**config.mk**
```make
export PLATFORM = ihp-sg13g2
export DESIGN_NAME = leaf_ce_sched
export DESIGN_NICKNAME = d
export VERILOG_FILES = /design/src/rtl/leaf_ce_pkg.sv /design/src/rtl/leaf_ce_fsm.sv /design/src/rtl/leaf_ce_sched.sv
export SDC_FILE = /design/constraint.sdc
export NUM_CORES = 1
export LEC_CHECK = 0
export ABC_AREA = 1
export ABC_CLOCK_PERIOD_IN_PS = 2100
export BUFFER_PORTS_ARGS = -buffer_cell sg13g2_buf_2
export CAP_MARGIN = 10
export CORE_ASPECT_RATIO = 0.9
export CORE_UTILIZATION = 45
export CTS_BUF_LIST = sg13g2_buf_4 sg13g2_buf_8
export DETAILED_ROUTE_END_ITERATION = 8
export PLACE_DENSITY = 0.6
export SLEW_MARGIN = 20
export SYNTH_ARGS = -nofsm -noshare
export SYNTH_HDL_FRONTEND = slang
export SYNTH_SLANG_ARGS = --single-unit
```
**constraint.sdc**
```tcl
create_clock -name clk -period 2.1 [get_ports clk]
set_input_delay 0.21 -clock clk [delete_from_list [all_inputs] [get_ports clk]]
set_output_delay 0.21 -clock clk [all_outputs]
set_load 0.02 [all_outputs]
```
**src/rtl/leaf_ce_pkg.sv**
```systemverilog
// Shared state encoding and counter types for the leaf clock-enable scheduler.
package leaf_ce_pkg;

    typedef enum logic [2:0] {
        StOff,
        StPend,
        StSettle,
        StOn,
        StHold
    } leaf_state_e;

    // Wide enough for the largest hold count (255); settle counts fit as well.
    localparam int unsigned CntW = 8;
    typedef logic [CntW-1:0] leaf_cnt_t;

    // A leaf consumes budget whenever its clock enable is driven by the FSM.
    function automatic logic is_active(input leaf_state_e s);
        return s inside {StSettle, StOn, StHold};
    endfunction

endpackage

```
**src/rtl/leaf_ce_fsm.sv**
```systemverilog
// Per-leaf request/settle/hold FSM; exposes next-state activity so the top can
// register CE and the active count in the same edge as the state change.
module leaf_ce_fsm
    import leaf_ce_pkg::*;
#(
    parameter int unsigned SETTLE_CYC = 2,
    parameter int unsigned HOLD_CYC   = 8
) (
    input  logic clk,
    input  logic rst_n,
    input  logic req,
    input  logic grant,
    output logic pend,
    output logic active_nxt,
    output logic ack
);

    localparam leaf_cnt_t SettleLoad = leaf_cnt_t'(SETTLE_CYC);
    localparam leaf_cnt_t HoldLoad   = leaf_cnt_t'(HOLD_CYC);
    localparam leaf_cnt_t CntOne     = leaf_cnt_t'(1);

    leaf_state_e state_q, state_d;
    leaf_cnt_t   cnt_q, cnt_d;
    logic        ack_q, ack_d;

    always_ff @(posedge clk or negedge rst_n) begin
        if (!rst_n) begin
            state_q <= StOff;
            cnt_q   <= '0;
            ack_q   <= 1'b0;
        end else begin
            state_q <= state_d;
            cnt_q   <= cnt_d;
            ack_q   <= ack_d;
        end
    end

    always_comb begin
        state_d = state_q;
        cnt_d   = cnt_q;
        unique case (state_q)
            StOff: begin
                if (req) begin
                    state_d = StPend;
                end
            end
            StPend: begin
                if (!req) begin
                    state_d = StOff;
                end else if (grant) begin
                    state_d = StSettle;
                    cnt_d   = SettleLoad;
                end
            end
            StSettle, StOn: begin
                if (!req) begin
                    // A zero hold time releases the leaf straight away.
                    if (HOLD_CYC == 0) begin
                        state_d = StOff;
                        cnt_d   = '0;
                    end else begin
                        state_d = StHold;
                        cnt_d   = HoldLoad;
                    end
                end else if (state_q == StSettle) begin
                    if (cnt_q <= CntOne) begin
                        state_d = StOn;
                        cnt_d   = '0;
                    end else begin
                        cnt_d = cnt_q - CntOne;
                    end
                end
            end
            StHold: begin
                if (req) begin
                    state_d = StOn;
                    cnt_d   = '0;
                end else if (cnt_q <= CntOne) begin
                    state_d = StOff;
                    cnt_d   = '0;
                end else begin
                    cnt_d = cnt_q - CntOne;
                end
            end
            default: begin
                state_d = StOff;
                cnt_d   = '0;
            end
        endcase
    end

    always_comb begin
        pend       = (state_q == StPend);
        active_nxt = is_active(state_d);
        ack_d      = (state_d == StOn);
        ack        = ack_q;
    end

endmodule

```
**src/rtl/leaf_ce_sched.sv**
```systemverilog
// Leaf clock-enable scheduler: round-robin grants of pending leaves under an
// active-leaf budget, with a force-all override on the registered CE outputs.
module leaf_ce_sched
    import leaf_ce_pkg::*;
#(
    parameter int unsigned NUM_LEAF   = 4,
    parameter int unsigned MAX_ON     = 2,
    parameter int unsigned SETTLE_CYC = 2,
    parameter int unsigned HOLD_CYC   = 8,
    localparam int unsigned CntOutW   = $clog2(NUM_LEAF + 1)
) (
    input  logic                clk,
    input  logic                rst_n,
    input  logic [NUM_LEAF-1:0] req,
    input  logic                force_on,
    output logic [NUM_LEAF-1:0] ce,
    output logic [NUM_LEAF-1:0] ack,
    output logic [CntOutW-1:0]  on_cnt
);

    localparam int unsigned PtrW = (NUM_LEAF > 1) ? $clog2(NUM_LEAF) : 1;

    logic [NUM_LEAF-1:0] pend;
    logic [NUM_LEAF-1:0] active_nxt;
    logic [NUM_LEAF-1:0] grant;
    logic [NUM_LEAF-1:0] cand;
    logic [NUM_LEAF-1:0] ce_q, ce_d;
    logic [PtrW-1:0]     ptr_q, ptr_d;
    logic [PtrW-1:0]     gidx;
    logic [CntOutW-1:0]  on_cnt_q, on_cnt_d;
    logic                found;
    logic                budget_ok;
    int unsigned         idx;

    for (genvar i = 0; i < NUM_LEAF; i++) begin : g_leaf
        leaf_ce_fsm #(
            .SETTLE_CYC(SETTLE_CYC),
            .HOLD_CYC  (HOLD_CYC)
        ) u_fsm (
            .clk       (clk),
            .rst_n     (rst_n),
            .req       (req[i]),
            .grant     (grant[i]),
            .pend      (pend[i]),
            .active_nxt(active_nxt[i]),
            .ack       (ack[i])
        );
    end

    // Budget uses the registered count, i.e. the occupancy before this edge,
    // so a simultaneous release never makes room for a grant in the same edge.
    always_comb begin
        cand      = pend & req;
        grant     = '0;
        ptr_d     = ptr_q;
        found     = 1'b0;
        gidx      = '0;
        idx       = 0;
        budget_ok = (32'(on_cnt_q) < MAX_ON);
        for (int unsigned k = 0; k < NUM_LEAF; k++) begin
            idx = (32'(ptr_q) + k) % NUM_LEAF;
            if (!found && cand[idx]) begin
                found = 1'b1;
                gidx  = PtrW'(idx);
            end
        end
        if (found && budget_ok) begin
            grant[gidx] = 1'b1;
            ptr_d       = (32'(gidx) == NUM_LEAF - 1) ? '0 : gidx + PtrW'(1);
        end
    end

    always_comb begin
        on_cnt_d = '0;
        for (int unsigned i = 0; i < NUM_LEAF; i++) begin
            on_cnt_d = on_cnt_d + CntOutW'(active_nxt[i]);
        end
        ce_d = force_on ? '1 : active_nxt;
    end

    always_ff @(posedge clk or negedge rst_n) begin
        if (!rst_n) begin
            ptr_q    <= '0;
            on_cnt_q <= '0;
            ce_q     <= '0;
        end else begin
            ptr_q    <= ptr_d;
            on_cnt_q <= on_cnt_d;
            ce_q     <= ce_d;
        end
    end

    assign ce     = ce_q;
    assign on_cnt = on_cnt_q;

endmodule

```
Word-level counts from Yosys, hierarchy flattened
Index checks and enable logic that the tools add are counted.
{"block": "totals", "register_bits": 57, "inputBits": 7, "elab_cells": 192}
{"block": "classes", "reduce_logical": 24, "n_eq_ne": 41, "muxes": 85, "magnitude_cmp": 11, "n_bitwise": 5, "addsub": 11}
{"op": "$mux 8", "n": 24}
{"op": "$pmux 8 s4", "n": 4}
{"op": "$mux 3", "n": 32}
{"op": "$eq 3x2->1 const B", "n": 16}
{"op": "$pmux 3 s4", "n": 4}
{"op": "$le 8x1->1 const B", "n": 4}
{"op": "$sub 8x1->8 const B", "n": 4}
{"op": "$eq 3x3->1 const B", "n": 8}
{"op": "$ne 2x2->1 const B", "n": 8}
{"op": "$reduce_and 4->1", "n": 4}
{"op": "$lt 2x3->1 const B", "n": 5}
{"op": "$eq 3x1->1 const B", "n": 4}
{"op": "$logic_not 3->1", "n": 4}
{"op": "$ne 3x2->1 const B", "n": 4}
{"op": "$reduce_bool 3->1", "n": 4}
{"op": "$mux 2", "n": 5}
{"op": "$mux 1", "n": 9}
{"op": "$bmux 1 s2", "n": 4}
{"op": "$mux 4", "n": 2}
{"op": "$reduce_or 2->1", "n": 4}
{"op": "$logic_and 1x1->1", "n": 5}
{"op": "$add 2x1->2 const B", "n": 2}
{"op": "$add 2x2->2 const B", "n": 2}
{"op": "$and 4x4->4", "n": 1}
{"op": "other kinds (9)", "n": 14}

Depth between registers and ports, before layout
Gate-level depths: netlist of the first run.
{"block": "depth", "depth_word": 27, "ltp_mapped": 18, "mapped_depth_nobuf": 17}

Hierarchy
From an unflattened synthesis of the first run, not the netlist that was laid out.
{"block": "unflattened", "cells_unflattened": 492, "area_unflattened_um2": 6526.4}
{"module": "leaf_ce_fsm", "n_inst": 4, "area_each_um2": 1351.7, "seq_area_each_um2": 587.9, "cells_per_inst": 100}
{"module": "leaf_ce_sched", "n_inst": 1, "area_each_um2": 1119.5, "seq_area_each_um2": 440.9, "cells_per_inst": 92}

Worst setup path before layout of the first run
Ideal clock, no wire load.
{"block": "synth_path", "kind": "reg2reg", "start": "register ptr_q[0]", "end": "register on_cnt_q[1], in the netlist on_cnt[1]", "t_arrival_ps": 1414, "synth_period_minus_slack_ps": 1533, "stages_incl_launch_ff": 16, "path_buffers": 1, "slack_ps": 567, "required_time_ps": 1981, "cell_sequence": "dfrbpq_1 -> buf_16 -> xor2_1 -> nand3_1 -> nand2_2 -> nand2_2 -> o21ai_1 -> inv_2 -> nand3_1 -> nand2_2 -> nor2_2 -> nand2_2 -> nand3_1 -> nand3_1 -> nand2_1 -> nand2_1"}
{"block": "synth_via", "elab_chain_cells": 25}
{"item": "from (decl)", "line_no": "leaf_ce_sched.sv:28", "source": "logic [PtrW-1:0] ptr_q, ptr_d;"}
{"item": "from (signal assigned)", "line_no": "leaf_ce_sched.sv:87", "source": "ptr_q <= ptr_d;"}
{"item": "branches (longest 16 deep; another with $lt 2x3->1)"}
{"item": "$mux 4 (*)", "line_no": "leaf_ce_sched.sv:67", "source": "if (found && budget_ok) begin"}
{"item": "$mux 3 (*)", "line_no": "leaf_ce_fsm.sv:50", "source": "end else if (grant) begin"}
{"item": "$mux 3 (*)", "line_no": "leaf_ce_fsm.sv:48", "source": "if (!req) begin"}
{"item": "$pmux 3 s4 (*)", "line_no": "leaf_ce_fsm.sv:41", "source": "unique case (state_q)"}
{"item": "via g_leaf[1].u_fsm.state_d[1]", "line_no": "leaf_ce_fsm.sv:22", "source": "leaf_state_e state_q, state_d;"}
{"item": "$eq 3x2->1 or $eq 3x3->1 (tied branches)", "line_no": "leaf_ce_pkg.sv:18", "source": "return s inside {StSettle, StOn, StHold};"}
{"item": "$reduce_bool 3->1 (*)", "line_no": "leaf_ce_pkg.sv:18"}
{"item": "$add 1x1->2 (*)", "line_no": "leaf_ce_sched.sv:76", "source": "on_cnt_d = on_cnt_d + CntOutW'(active_nxt[i]);"}
{"item": "$add 2x1->3 (*)", "line_no": "leaf_ce_sched.sv:76"}
{"item": "$add 3x1->3 (*)", "line_no": "leaf_ce_sched.sv:76"}
{"item": "via on_cnt_d[1]", "line_no": "leaf_ce_sched.sv:30", "source": "logic [CntOutW-1:0] on_cnt_q, on_cnt_d;"}
{"item": "to (signal assigned)", "line_no": "leaf_ce_sched.sv:88", "source": "on_cnt_q <= on_cnt_d;"}
{"item": "to (decl)", "line_no": "leaf_ce_sched.sv:30"}
Mark *: on every way through the listed nets, which the timed path passes. The select of a mux whose other input is x is not followed.
A chain may end at the register's enable or synchronous reset.

Worst setup path after layout of the first run
{"block": "layout_path", "start": "register g_leaf[2].u_fsm.state_q[1]", "end": "register g_leaf[1].u_fsm.cnt_q[4]"}
{"block": "layout_via", "elab_chain_cells": 21}
{"item": "from (decl)", "line_no": "leaf_ce_fsm.sv:22"}
{"item": "from (signal assigned)", "line_no": "leaf_ce_fsm.sv:28", "source": "state_q <= StOff;"}
{"item": "from (signal assigned)", "line_no": "leaf_ce_fsm.sv:32", "source": "state_q <= state_d;"}
{"item": "$eq 3x1->1 (*)", "line_no": "leaf_ce_fsm.sv:93", "source": "pend = (state_q == StPend);"}
{"item": "$and 4x4->4 (*)", "line_no": "leaf_ce_sched.sv:53", "source": "cand = pend & req;"}
{"item": "$bmux 1 s2", "line_no": "leaf_ce_sched.sv:62", "source": "if (!found && cand[idx]) begin"}
{"item": "$mux 1 (not written as such)", "line_no": "leaf_ce_sched.sv:62"}
{"item": "$mux 1", "line_no": "leaf_ce_sched.sv:62"}
{"item": "$logic_not 1->1", "line_no": "leaf_ce_sched.sv:62"}
{"item": "$logic_and 1x1->1", "line_no": "leaf_ce_sched.sv:62"}
{"item": "$mux 1", "line_no": "leaf_ce_sched.sv:62"}
{"item": "(+5 left out)"}
{"item": "$mux 2", "line_no": "leaf_ce_sched.sv:62"}
{"item": "$lt 2x3->1 (not written as such) or $ge 2x1->1 (tied branches)", "line_no": "leaf_ce_sched.sv:68", "source": "grant[gidx] = 1'b1;"}
{"item": "$logic_and 1x1->1 (not written as such)", "line_no": "leaf_ce_sched.sv:68"}
{"item": "$mux 1 (not written as such)", "line_no": "leaf_ce_sched.sv:68"}
{"item": "$demux 1 s2", "line_no": "leaf_ce_sched.sv:68"}
{"item": "$mux 4 (*)", "line_no": "leaf_ce_sched.sv:67"}
{"item": "$ne 2x2->1 (no source line) (*)"}
{"item": "$reduce_and 4->1 (no source line) (*)"}
{"item": "to (signal assigned)", "line_no": "leaf_ce_fsm.sv:33", "source": "cnt_q <= cnt_d;"}
{"item": "to (decl)", "line_no": "leaf_ce_fsm.sv:23", "source": "leaf_cnt_t cnt_q, cnt_d;"}
Every way passes the cells marked *; elsewhere a longest branch is shown, timed or not. The select of a mux whose other input is x is not followed.

==> results of run 1 <==
==> worst paths after layout <==
kind / from / end / cells after the start
max in group asynchronous: rst_n / g_leaf[1].u_fsm.cnt_q[7]$_DFFE_PN0P_ / 3
min in group asynchronous: rst_n / g_leaf[2].u_fsm.cnt_q[5]$_DFFE_PN0P_ / 1
setup reg to reg: g_leaf[2].u_fsm.state_q[1]$_DFF_PN0_ / g_leaf[1].u_fsm.cnt_q[4]$_DFFE_PN0P_ / 15
hold reg to reg: g_leaf[3].u_fsm.cnt_q[7]$_DFFE_PN0P_ / g_leaf[3].u_fsm.cnt_q[7]$_DFFE_PN0P_ / 1
hold / removal: force_on / ce[1]$_DFF_PN0_ / 3
setup / recovery: g_leaf[2].u_fsm.state_q[1]$_DFF_PN0_ / g_leaf[1].u_fsm.cnt_q[4]$_DFFE_PN0P_ / 15
==> sequential cells by signal (all words and copies together) (netlist names) <==
name,flops
g_leaf.u_fsm.cnt_q,32
g_leaf.u_fsm.state_q,12
ce,4
g_leaf.u_fsm.ack,4
on_cnt,3
ptr_q,2
==> stage by stage <==
stage	setup WS [ps]	instance area [um2]	cells	TNS, ps	hold slack (ps)
after floorplan	567	6000	430	0	246
after global placement	206	6190	457	0	264
after detailed placement	158	6190	457	0	268
after CTS	135	6620	481	0	67.6
after global routing	-0.462	6630	482	-0.462	64.1
final	196	6630	482	0	78.6
==> final cells by class <==
| type | instances | area [um2] | area share |
|---|---|---|---|
| sequential | 57 | 2790 | 0.421 |
| multi-input combinational | 289 | 2680 | 0.404 |
| inverter | 78 | 452 | 0.0681 |
| clock buffer | 17 | 392 | 0.0591 |
| timing repair buffer | 34 | 278 | 0.0419 |
| clock inverter | 7 | 38.1 | 0.00575 |
==> cells by family after synthesis <==
| kind of cell | count (synthesis) | synth area share |
|---|---|---|
| AND/OR/NAND/NOR | 200 | 0.286 |
| buffers and inverters | 84 | 0.0901 |
| AO/OA/AOI/OAI | 70 | 0.113 |
| flip-flops | 57 | 0.465 |
| XOR/XNOR | 19 | 0.0459 |
==> routing by layer <==
metal	vias up	global-route usage	routed length, um
Metal3	26	0.108	4640
Metal1	1543	-	-
Metal2	1253	0.134	4790
Metal5	-	0	0
Metal4	0	0	105
==> critical path, stage by stage, from the launching register on <==
cell,delay (ps)
dfrbpq_1,200
nor2_2,120
nand4_1,190
nand2_1,110
nor2_2,70
inv_1,40
nand2_1,70
nand2_1,70
nor2b_2,140
nand3_1,210
nand2_1,110
nand2_2,130
inv_4,60
buf_1,120
nand3_1,90
o21ai_1,50
==> cells in the final DEF, fill, tap and decap left out, types with 9 or more instances in the layout <==
master / n
inv_1: 78
nand2_1: 69
dfrbpq_1: 56
nand3_1: 39
o21ai_1: 35
nor2_1: 32
a21oi_1: 21
xnor2_1: 18
buf_2: 17
buf_1: 17
buf_8: 16
nor4_1: 12
nor3_1: 11
nand2_2: 11
nand4_1: 10
nor2_2: 9
a21o_1: 9
==> what timing repair did <==
item | CTS | global route
hold buffers | 0 | 0
resized for setup | 0 | 3
setup endpoints to repair | 0 | 11
setup buffers | 0 | 1
==> results.py, run 1 <==
metrics = {
    "global_route": {
        "grt_use_total": 0.0602,
        "grt_pass1_vias": 2841,
        "grt.overflow.total": 0,
        "grt_first_pass_wirelength_um": 15800,
        "grt_max_degree": 17,
        "antenna_found_initial": 0,
    },
    "sta": {
        "tightest_slew_ps": 253,
        "fmax_mhz": 525,
        "drv_fanout": 1,
        "fin_crit_sh": 0.907,
        "maxSlewHeadroom": 0.899,
        "finalMaxSlewViolations": 0,
        "hold_viol_final": 0,
        "skew_ps": 5.46,
        "fin_crit_ps": 1900,
        "setup_violations": 0,
    },
    "clock_tree": {
        "numCtsBuffers": 17,
        "cts_tree": "done",
        "clock-sinks": 57,
        "clock_latency_ps": 330,
        "htree_levels": 4,
        "path_clk_slew_ps": 30,
        "root_buffer": "buf_4",
        "clockBufferDepth": 2,
    },
    "logic_synthesis": {
        "syn_area_mm2": 0.00600,
        "synthTopCellsByArea": "dfrbpq_1, nand2_1, inv_1",
        "synthFlopType": "dfrbpq_1",
        "synth_top_area_share": 0.465,
        "yosysSeqAreaShare": 0.465,
        "synth_cells": 430,
        "ys_warn_count": 1,
        "ys_ff_latch": 57,
        "synth.most_common_cell": "inv_1",
        "syn_nets": 437,
        "yosys-top-cells-count": "inv_1, nand2_1, dfrbpq_1, nand3_1, o21ai_1",
        "ys_types": 27,
        "syn_avg_cell_area_um2": 14.0,
        "yosysTopAreaCell": "dfrbpq_1",
    },
    "final_layout": {
        "post-route-util": 0.516,
        "nFillCells": 778,
        "nNetsFinal": 484,
        "layout-area-overhead-vs-synth_pct": 10.5,
        "antenna_cells": 0,
        "drive_above_1_share": 0.135,
    },
    "die": {
        "fp.dieArea_mm2": 0.0227,
        "rows": 28,
        "die_y_um": 145,
        "dieWidth_um": 157,
        "core_mm2": 0.0129,
        "start_util": 0.467,
        "io_pins": 18,
        "n_tap_cell": 0,
    },
    "setup_path": {
        "path_class": "reg2reg",
        "required_ps": 2300,
        "endpoint_kind": "flop",
        "startpoint_type": "flop",
        "rrSetupSlack_ps": 200,
        "worstPathMaxFanout": 6,
        "cp.arrival_ps": 2110,
    },
    "outcome": {
        "status": "complete, but fails checks",
        "failed_checks": "fanout limit",
    },
    "hold_path": {
        "min_path_type": "in2reg",
    },
    "detailed_routing": {
        "ant_nets": 0,
        "routed_wl_um": 9530,
        "vias": 2822,
        "drc": 0,
        "firstDrtPassIters": 4,
        "wl_per_cell_um": 19.8,
        "viasPerCell": 5.85,
        "drt_iter0_markers": 157,
    },
    "placed_design": {
        "io_buffers": 17,
        "hpwl_um": 7300,
        "place_congestion": 0.474,
    },
    "flow_run": {
        "maxCapViolations": 0,
    },
}
Power of run 1 is not shown: default switching activity piles up to over one toggle a cycle in this logic, so the estimate is an artifact.
==> run 2, diff against run 1 <==
--- a/config.mk
+++ b/config.mk
@@ -10,6 +10,7 @@
 export BUFFER_PORTS_ARGS = -buffer_cell sg13g2_buf_2
 export CAP_MARGIN = 10
 export CORE_ASPECT_RATIO = 0.9
+export CORE_MARGIN = 22
 export CORE_UTILIZATION = 45
 export CTS_BUF_LIST = sg13g2_buf_4 sg13g2_buf_8
 export DETAILED_ROUTE_END_ITERATION = 8
==> run 2 against run 1 <==
  * The run still ends with fanout limit unresolved
  * Count of clock-buffer cells in the layout is the same
  * Final area decreased by 0.22%
  * Die area is 12% higher
  * Global-route usage down 0.68 points
  * Core utilization decreased by 0.11 points
  * Worst setup slack better by 28 ps
  * Via count decreased by 2.2%
  * Final cell count down 0.41%
  * Worst hold slack better by 8.7 ps
==> results.py, run 2 (synthesis results as in run 1) <==
metrics = {
    "detailed_routing": {
        "viasPerCell": 5.75,
        "drc": 0,
        "metal3_length_um": 4510,
        "routed_wl_um": 9340,
        "wl_per_cell_um": 19.5,
        "ant_nets": 0,
        "drt_iter0_markers": 85,
        "vias": 2760,
        "routed-wl-metal4_um": 112,
        "wl_metal2_um": 4720,
        "firstDrtPassIters": 4,
    },
    "placed_design": {
        "place_congestion": 0.485,
        "place_area_mm2": 0.00617,
        "hpwl_um": 7210,
        "io_buffers": 17,
    },
    "sta": {
        "rsz0062_at_grt": "no",
        "hold_viol_final": 0,
        "skew_ps": 6.06,
        "tns_ps": 0,
        "fin_crit_sh": 0.894,
        "fmax_mhz": 533,
        "maxSlewHeadroom": 0.906,
        "finalMaxSlewViolations": 0,
        "fin_crit_ps": 1880,
        "tightest_slew_ps": 235,
        "setup_violations": 0,
        "drv_fanout": 1,
    },
    "global_route": {
        "grt.overflow.total": 0,
        "antenna_found_initial": 0,
        "grt_first_pass_wirelength_um": 16000,
        "grt_use_total": 0.0534,
        "grt_max_degree": 17,
        "grt_pass1_vias": 2918,
    },
    "final_layout": {
        "largest-register": "g_leaf.u_fsm.cnt_q",
        "post-route-util": 0.515,
        "layout-area-overhead-vs-synth_pct": 10.2,
        "largest_register_ff_count": 32,
        "antenna_cells": 0,
        "nNetsFinal": 482,
        "final_cell_mix": "inv_1, nand2_1, dfrbpq_1, nand3_1, o21ai_1",
        "final_common_cell": "inv_1",
        "top_regs": "g_leaf.u_fsm.cnt_q (32), g_leaf.u_fsm.state_q (12)",
        "drive_above_1_share": 0.138,
        "stdcell_area_mm2": 0.00662,
    },
    "die": {
        "rows": 28,
        "die_y_um": 154,
        "io_pins": 18,
        "start_util": 0.467,
        "fp.dieArea_mm2": 0.0255,
        "n_tap_cell": 0,
        "dieWidth_um": 166,
        "core_mm2": 0.0129,
    },
    "clock_tree": {
        "root_buffer": "buf_4",
        "numCtsBuffers": 17,
        "cts_tree": "done",
        "clock_latency_ps": 330,
        "clockBufferDepth": 2,
        "htree_levels": 4,
        "hold_buffers": 0,
        "path_clk_slew_ps": 30,
        "clock-sinks": 57,
    },
    "setup_path": {
        "required_ps": 2300,
        "endpoint_kind": "flop",
        "cp.arrival_ps": 2070,
        "worstPathMaxFanout": 6,
        "rrSetupSlack_ps": 220,
        "path_class": "reg2reg",
        "startpoint_type": "flop",
    },
    "hold_path": {
        "min_path_type": "in2reg",
    },
    "outcome": {
        "status": "complete, but fails checks",
        "failed_checks": "fanout limit",
    },
    "flow_run": {
        "maxCapViolations": 0,
    },
}
[run 2: cell count changes in the layout (fill, tap and decap cells not counted)]
cell,previous run,this run
nor2_2,9,8
buf_2,17,18
buf_1,17,14
nor2_1,32,33
inv_2,5,6
inv_1,78,77
[run 2: worst paths after layout]
kind,startpoint,end,cells past startpoint
max,g_leaf[1].u_fsm.state_q[1]$_DFF_PN0_,g_leaf[3].u_fsm.cnt_q[4]$_DFFE_PN0P_,17
min,force_on,ce[3]$_DFF_PN0_,3
max reg2reg,g_leaf[1].u_fsm.state_q[1]$_DFF_PN0_,g_leaf[3].u_fsm.cnt_q[4]$_DFFE_PN0P_,17
min reg2reg,g_leaf[2].u_fsm.cnt_q[7]$_DFFE_PN0P_,g_leaf[2].u_fsm.cnt_q[7]$_DFFE_PN0P_,2
max in group asynchronous,rst_n,g_leaf[0].u_fsm.ack$_DFF_PN0_,3
min in group asynchronous,rst_n,ce[2]$_DFF_PN0_,1
[run 2: area by class of cell]
| class | instances | area [um2] |
|---|---|---|
| clock buffer | 17 | 392 |
| clock inverter | 7 | 38.1 |
| fill | 780 | 6240 |
| inverter | 78 | 454 |
| multi-input combinational | 289 | 2670 |
| sequential | 57 | 2790 |
| timing repair buffer | 32 | 265 |
[run 2: stage by stage]
stage | instances | worst slack, ps | hold slack [ps]
6_report | 480 | 223 | 87.4
5_1_grt | 480 | 5.95 | 65.3
4_1_cts | 479 | 161 | 68.9
3_5_place_dp | 455 | 173 | 263
3_3_place_gp | 455 | 193 | 269
2_1_floorplan | 430 | 567 | 246
[run 2: critical path, cell delays in order (launching register included)]
cell	delay [ps]
dfrbpq_1	190
nor2_1	150
nand4_1	140
buf_2	110
nand2_2	50
nor2_2	60
inv_1	40
nand2_1	70
nor3_1	130
nor2_2	80
inv_1	50
nand3_1	130
nand2_1	100
nand2_2	100
inv_2	80
buf_1	130
nand3_1	90
o21ai_1	50
[run 2: per-layer routing]
layer   global-route usage  up-vias  part of all wire
Metal1                   -     1540                 -
Metal2               0.123     1197              0.51
Metal3              0.0938       23              0.48
Metal4                   0        0             0.012
Metal5                   0        -                 0
[run 2: repair_timing]
item	CTS	global route
setup buffers	0	1
resized for setup	0	3
endpoints found under the setup margin	0	4
Power of run 2 is left out for the same reason.
==> run 3, diff against run 2 <==
--- a/config.mk
+++ b/config.mk
@@ -11,10 +11,10 @@
 export CAP_MARGIN = 10
 export CORE_ASPECT_RATIO = 0.9
 export CORE_MARGIN = 22
-export CORE_UTILIZATION = 45
+export CORE_UTILIZATION = 51
 export CTS_BUF_LIST = sg13g2_buf_4 sg13g2_buf_8
 export DETAILED_ROUTE_END_ITERATION = 8
-export PLACE_DENSITY = 0.6
+export PLACE_DENSITY = 0.67
 export SLEW_MARGIN = 20
 export SYNTH_ARGS = -nofsm -noshare
 export SYNTH_HDL_FRONTEND = slang
==> run 3 against run 2 <==
  * The flow still finishes with violations (fanout limit)
  * Die area shrank 8.6%
  * Register-to-register slack better by 40 ps
  * Final cell count fell by 0.21%
  * Fmax up 2.0%
  * Largest cell class unchanged
==> results.py, run 3 (synthesis results as in run 1) <==
metrics = {
    "die": {
        "n_tap_cell": 0,
        "core_mm2": 0.0117,
        "start_util": 0.515,
        "dieWidth_um": 158,
        "fp.dieArea_mm2": 0.0233,
        "io_pins": 18,
        "die_y_um": 147,
        "rows": 27,
    },
    "sta": {
        "rsz0062_at_grt": "no",
        "drv_fanout": 1,
        "finalMaxSlewViolations": 0,
        "hold_viol_final": 0,
        "fin_crit_sh": 0.876,
        "maxSlewHeadroom": 0.902,
        "tns_ps": 0,
        "skew_ps": 4.66,
        "setup_violations": 0,
        "tightest_slew_ps": 247,
        "fin_crit_ps": 1840,
        "fmax_mhz": 544,
    },
    "hold_path": {
        "min_path_type": "in2async",
    },
    "setup_path": {
        "r2r_start": "g_leaf[0].u_fsm.state_q[1]$_DFF_PN0_",
        "crit_family": "simple AND/OR/NAND/NOR gates",
        "cpPeakStageDelay_ps": 190,
        "startpoint_type": "flop",
        "rrSetupSlack_ps": 260,
        "path_class": "reg2reg",
        "crit_slowest_cell": "dfrbpq_1",
        "cp.arrival_ps": 2030,
        "cp_num_cells": 15,
        "cp-endpoint": "g_leaf[1].u_fsm.cnt_q[5]$_DFFE_PN0P_",
        "worstPathMaxFanout": 6,
        "crit_chain": "nor2_1 > nand4_1 > nand3_1 > nand2_1 > inv_1 > nor2_1 > nand2_1 > nor2b_2 > nand3_1 > nand2_1 > nand2_2 > inv_4 > buf_1 > nand3_1 > o21ai_1",
        "rr_worst_depth": 15,
        "regToRegEndpoint": "g_leaf[1].u_fsm.cnt_q[5]$_DFFE_PN0P_",
        "worst-path-buf-inv": 3,
        "endpoint_kind": "flop",
        "crit_path_start": "g_leaf[0].u_fsm.state_q[1]$_DFF_PN0_",
        "required_ps": 2290,
    },
    "detailed_routing": {
        "vias": 2842,
        "firstDrtPassIters": 4,
        "drc": 0,
        "ant_nets": 0,
        "drt_iter0_markers": 157,
        "viasPerCell": 5.93,
        "wl_per_cell_um": 19.1,
        "metal3_length_um": 4380,
        "wl_metal2_um": 4620,
        "routed-wl-metal4_um": 125,
        "routed_wl_um": 9130,
    },
    "final_layout": {
        "top_regs": "g_leaf.u_fsm.cnt_q (32), g_leaf.u_fsm.state_q (12)",
        "final_cell_mix": "inv_1, nand2_1, dfrbpq_1, nand3_1, o21ai_1",
        "layout-area-overhead-vs-synth_pct": 10.0,
        "final_common_cell": "inv_1",
        "largest_register_ff_count": 32,
        "drive_above_1_share": 0.136,
        "antenna_cells": 0,
        "nNetsFinal": 481,
        "largest-register": "g_leaf.u_fsm.cnt_q",
    },
    "global_route": {
        "metal3_usage": 0.104,
        "metal2_usage": 0.129,
        "grt_pass1_vias": 2881,
        "grt.overflow.total": 0,
        "grt_max_degree": 17,
        "busiest_layer": "Metal2",
        "grt_use_total": 0.0576,
        "grt_first_pass_wirelength_um": 15500,
        "metal4_usage": 0,
        "antenna_found_initial": 0,
    },
    "outcome": {
        "failed_checks": "fanout limit",
        "status": "complete, but fails checks",
    },
    "placed_design": {
        "place_congestion": 0.492,
        "hpwl_um": 7000,
        "io_buffers": 17,
    },
    "clock_tree": {
        "htree_levels": 4,
        "numCtsBuffers": 17,
        "root_buffer": "buf_4",
        "cts_tree": "done",
        "clock_latency_ps": 330,
        "clock-sinks": 57,
        "hold_buffers": 0,
        "path_clk_slew_ps": 30,
        "clockBufferDepth": 2,
    },
    "flow_run": {
        "maxCapViolations": 0,
    },
}
run 3: cell count changes in the layout (fill, tap and decap cells not counted):
cell    delta
inv_1      +1
nor2_2     -1
inv_2      -1
buf_2      +1
nor2_1     +1
buf_1      -2
run 3: per-layer routing:
layer / part of all wire / vias up
Metal5: 0 / -
Metal4: 0.014 / 0
Metal3: 0.48 / 33
Metal2: 0.51 / 1267
Metal1: - / 1542
run 3: layout make-up:
class	count	area [um2]
Clock buffer	17	392
Clock inverter	7	38.1
Fill cell	645	5050
Inverter	78	452
Multi-Input combinational cell	289	2670
Sequential cell	57	2790
Timing Repair Buffer	31	259
run 3: worst min path at each step:
stage	from	endpoint	slack [ps]	cells after the start
2_1_floorplan	g_leaf[2].u_fsm.cnt_q[7]$_DFFE_PN0P_	g_leaf[2].u_fsm.cnt_q[7]$_DFFE_PN0P_	250	2
3_3_place_gp	g_leaf[2].u_fsm.cnt_q[7]$_DFFE_PN0P_	g_leaf[2].u_fsm.cnt_q[7]$_DFFE_PN0P_	260	2
3_5_place_dp	g_leaf[2].u_fsm.cnt_q[7]$_DFFE_PN0P_	g_leaf[2].u_fsm.cnt_q[7]$_DFFE_PN0P_	260	2
4_1_cts	force_on	ce[0]$_DFF_PN0_	80	3
5_1_grt	force_on	ce[0]$_DFF_PN0_	70	3
6_report	rst_n	g_leaf[2].u_fsm.state_q[0]$_DFF_PN0_	90	1
run 3: through the flow:
stage | setup slack [ps] | instance area, um2 | instances | hold slack [ps] | utilization
after detailed placement | 180 | 6170 | 454 | 258 | 0.529
after floorplan | 567 | 6000 | 430 | 246 | -
after global placement | 228 | 6170 | 454 | 263 | 0.529
after CTS | 160 | 6600 | 478 | 75.6 | 0.566
final | 260 | 6610 | 479 | 89.8 | 0.567
after global routing | 35.9 | 6610 | 479 | 66.9 | 0.567
run 3: timing repair:
item | in CTS | in global routing
endpoints found under the hold margin | 0 | 0
endpoints found under the setup margin | 0 | 8
gates resized for setup | 0 | 1
setup buffers | 0 | 1
run 3: worst reg2reg max path: cells and delay by family, from the launching register on:
kind / cells / stage delay [ps]
flip-flops: 1 / 190
buffers and inverters: 3 / 240
AND/OR/NAND/NOR: 11 / 1210
AO/OA/AOI/OAI: 1 / 60
Power of run 3 is left out for the same reason.
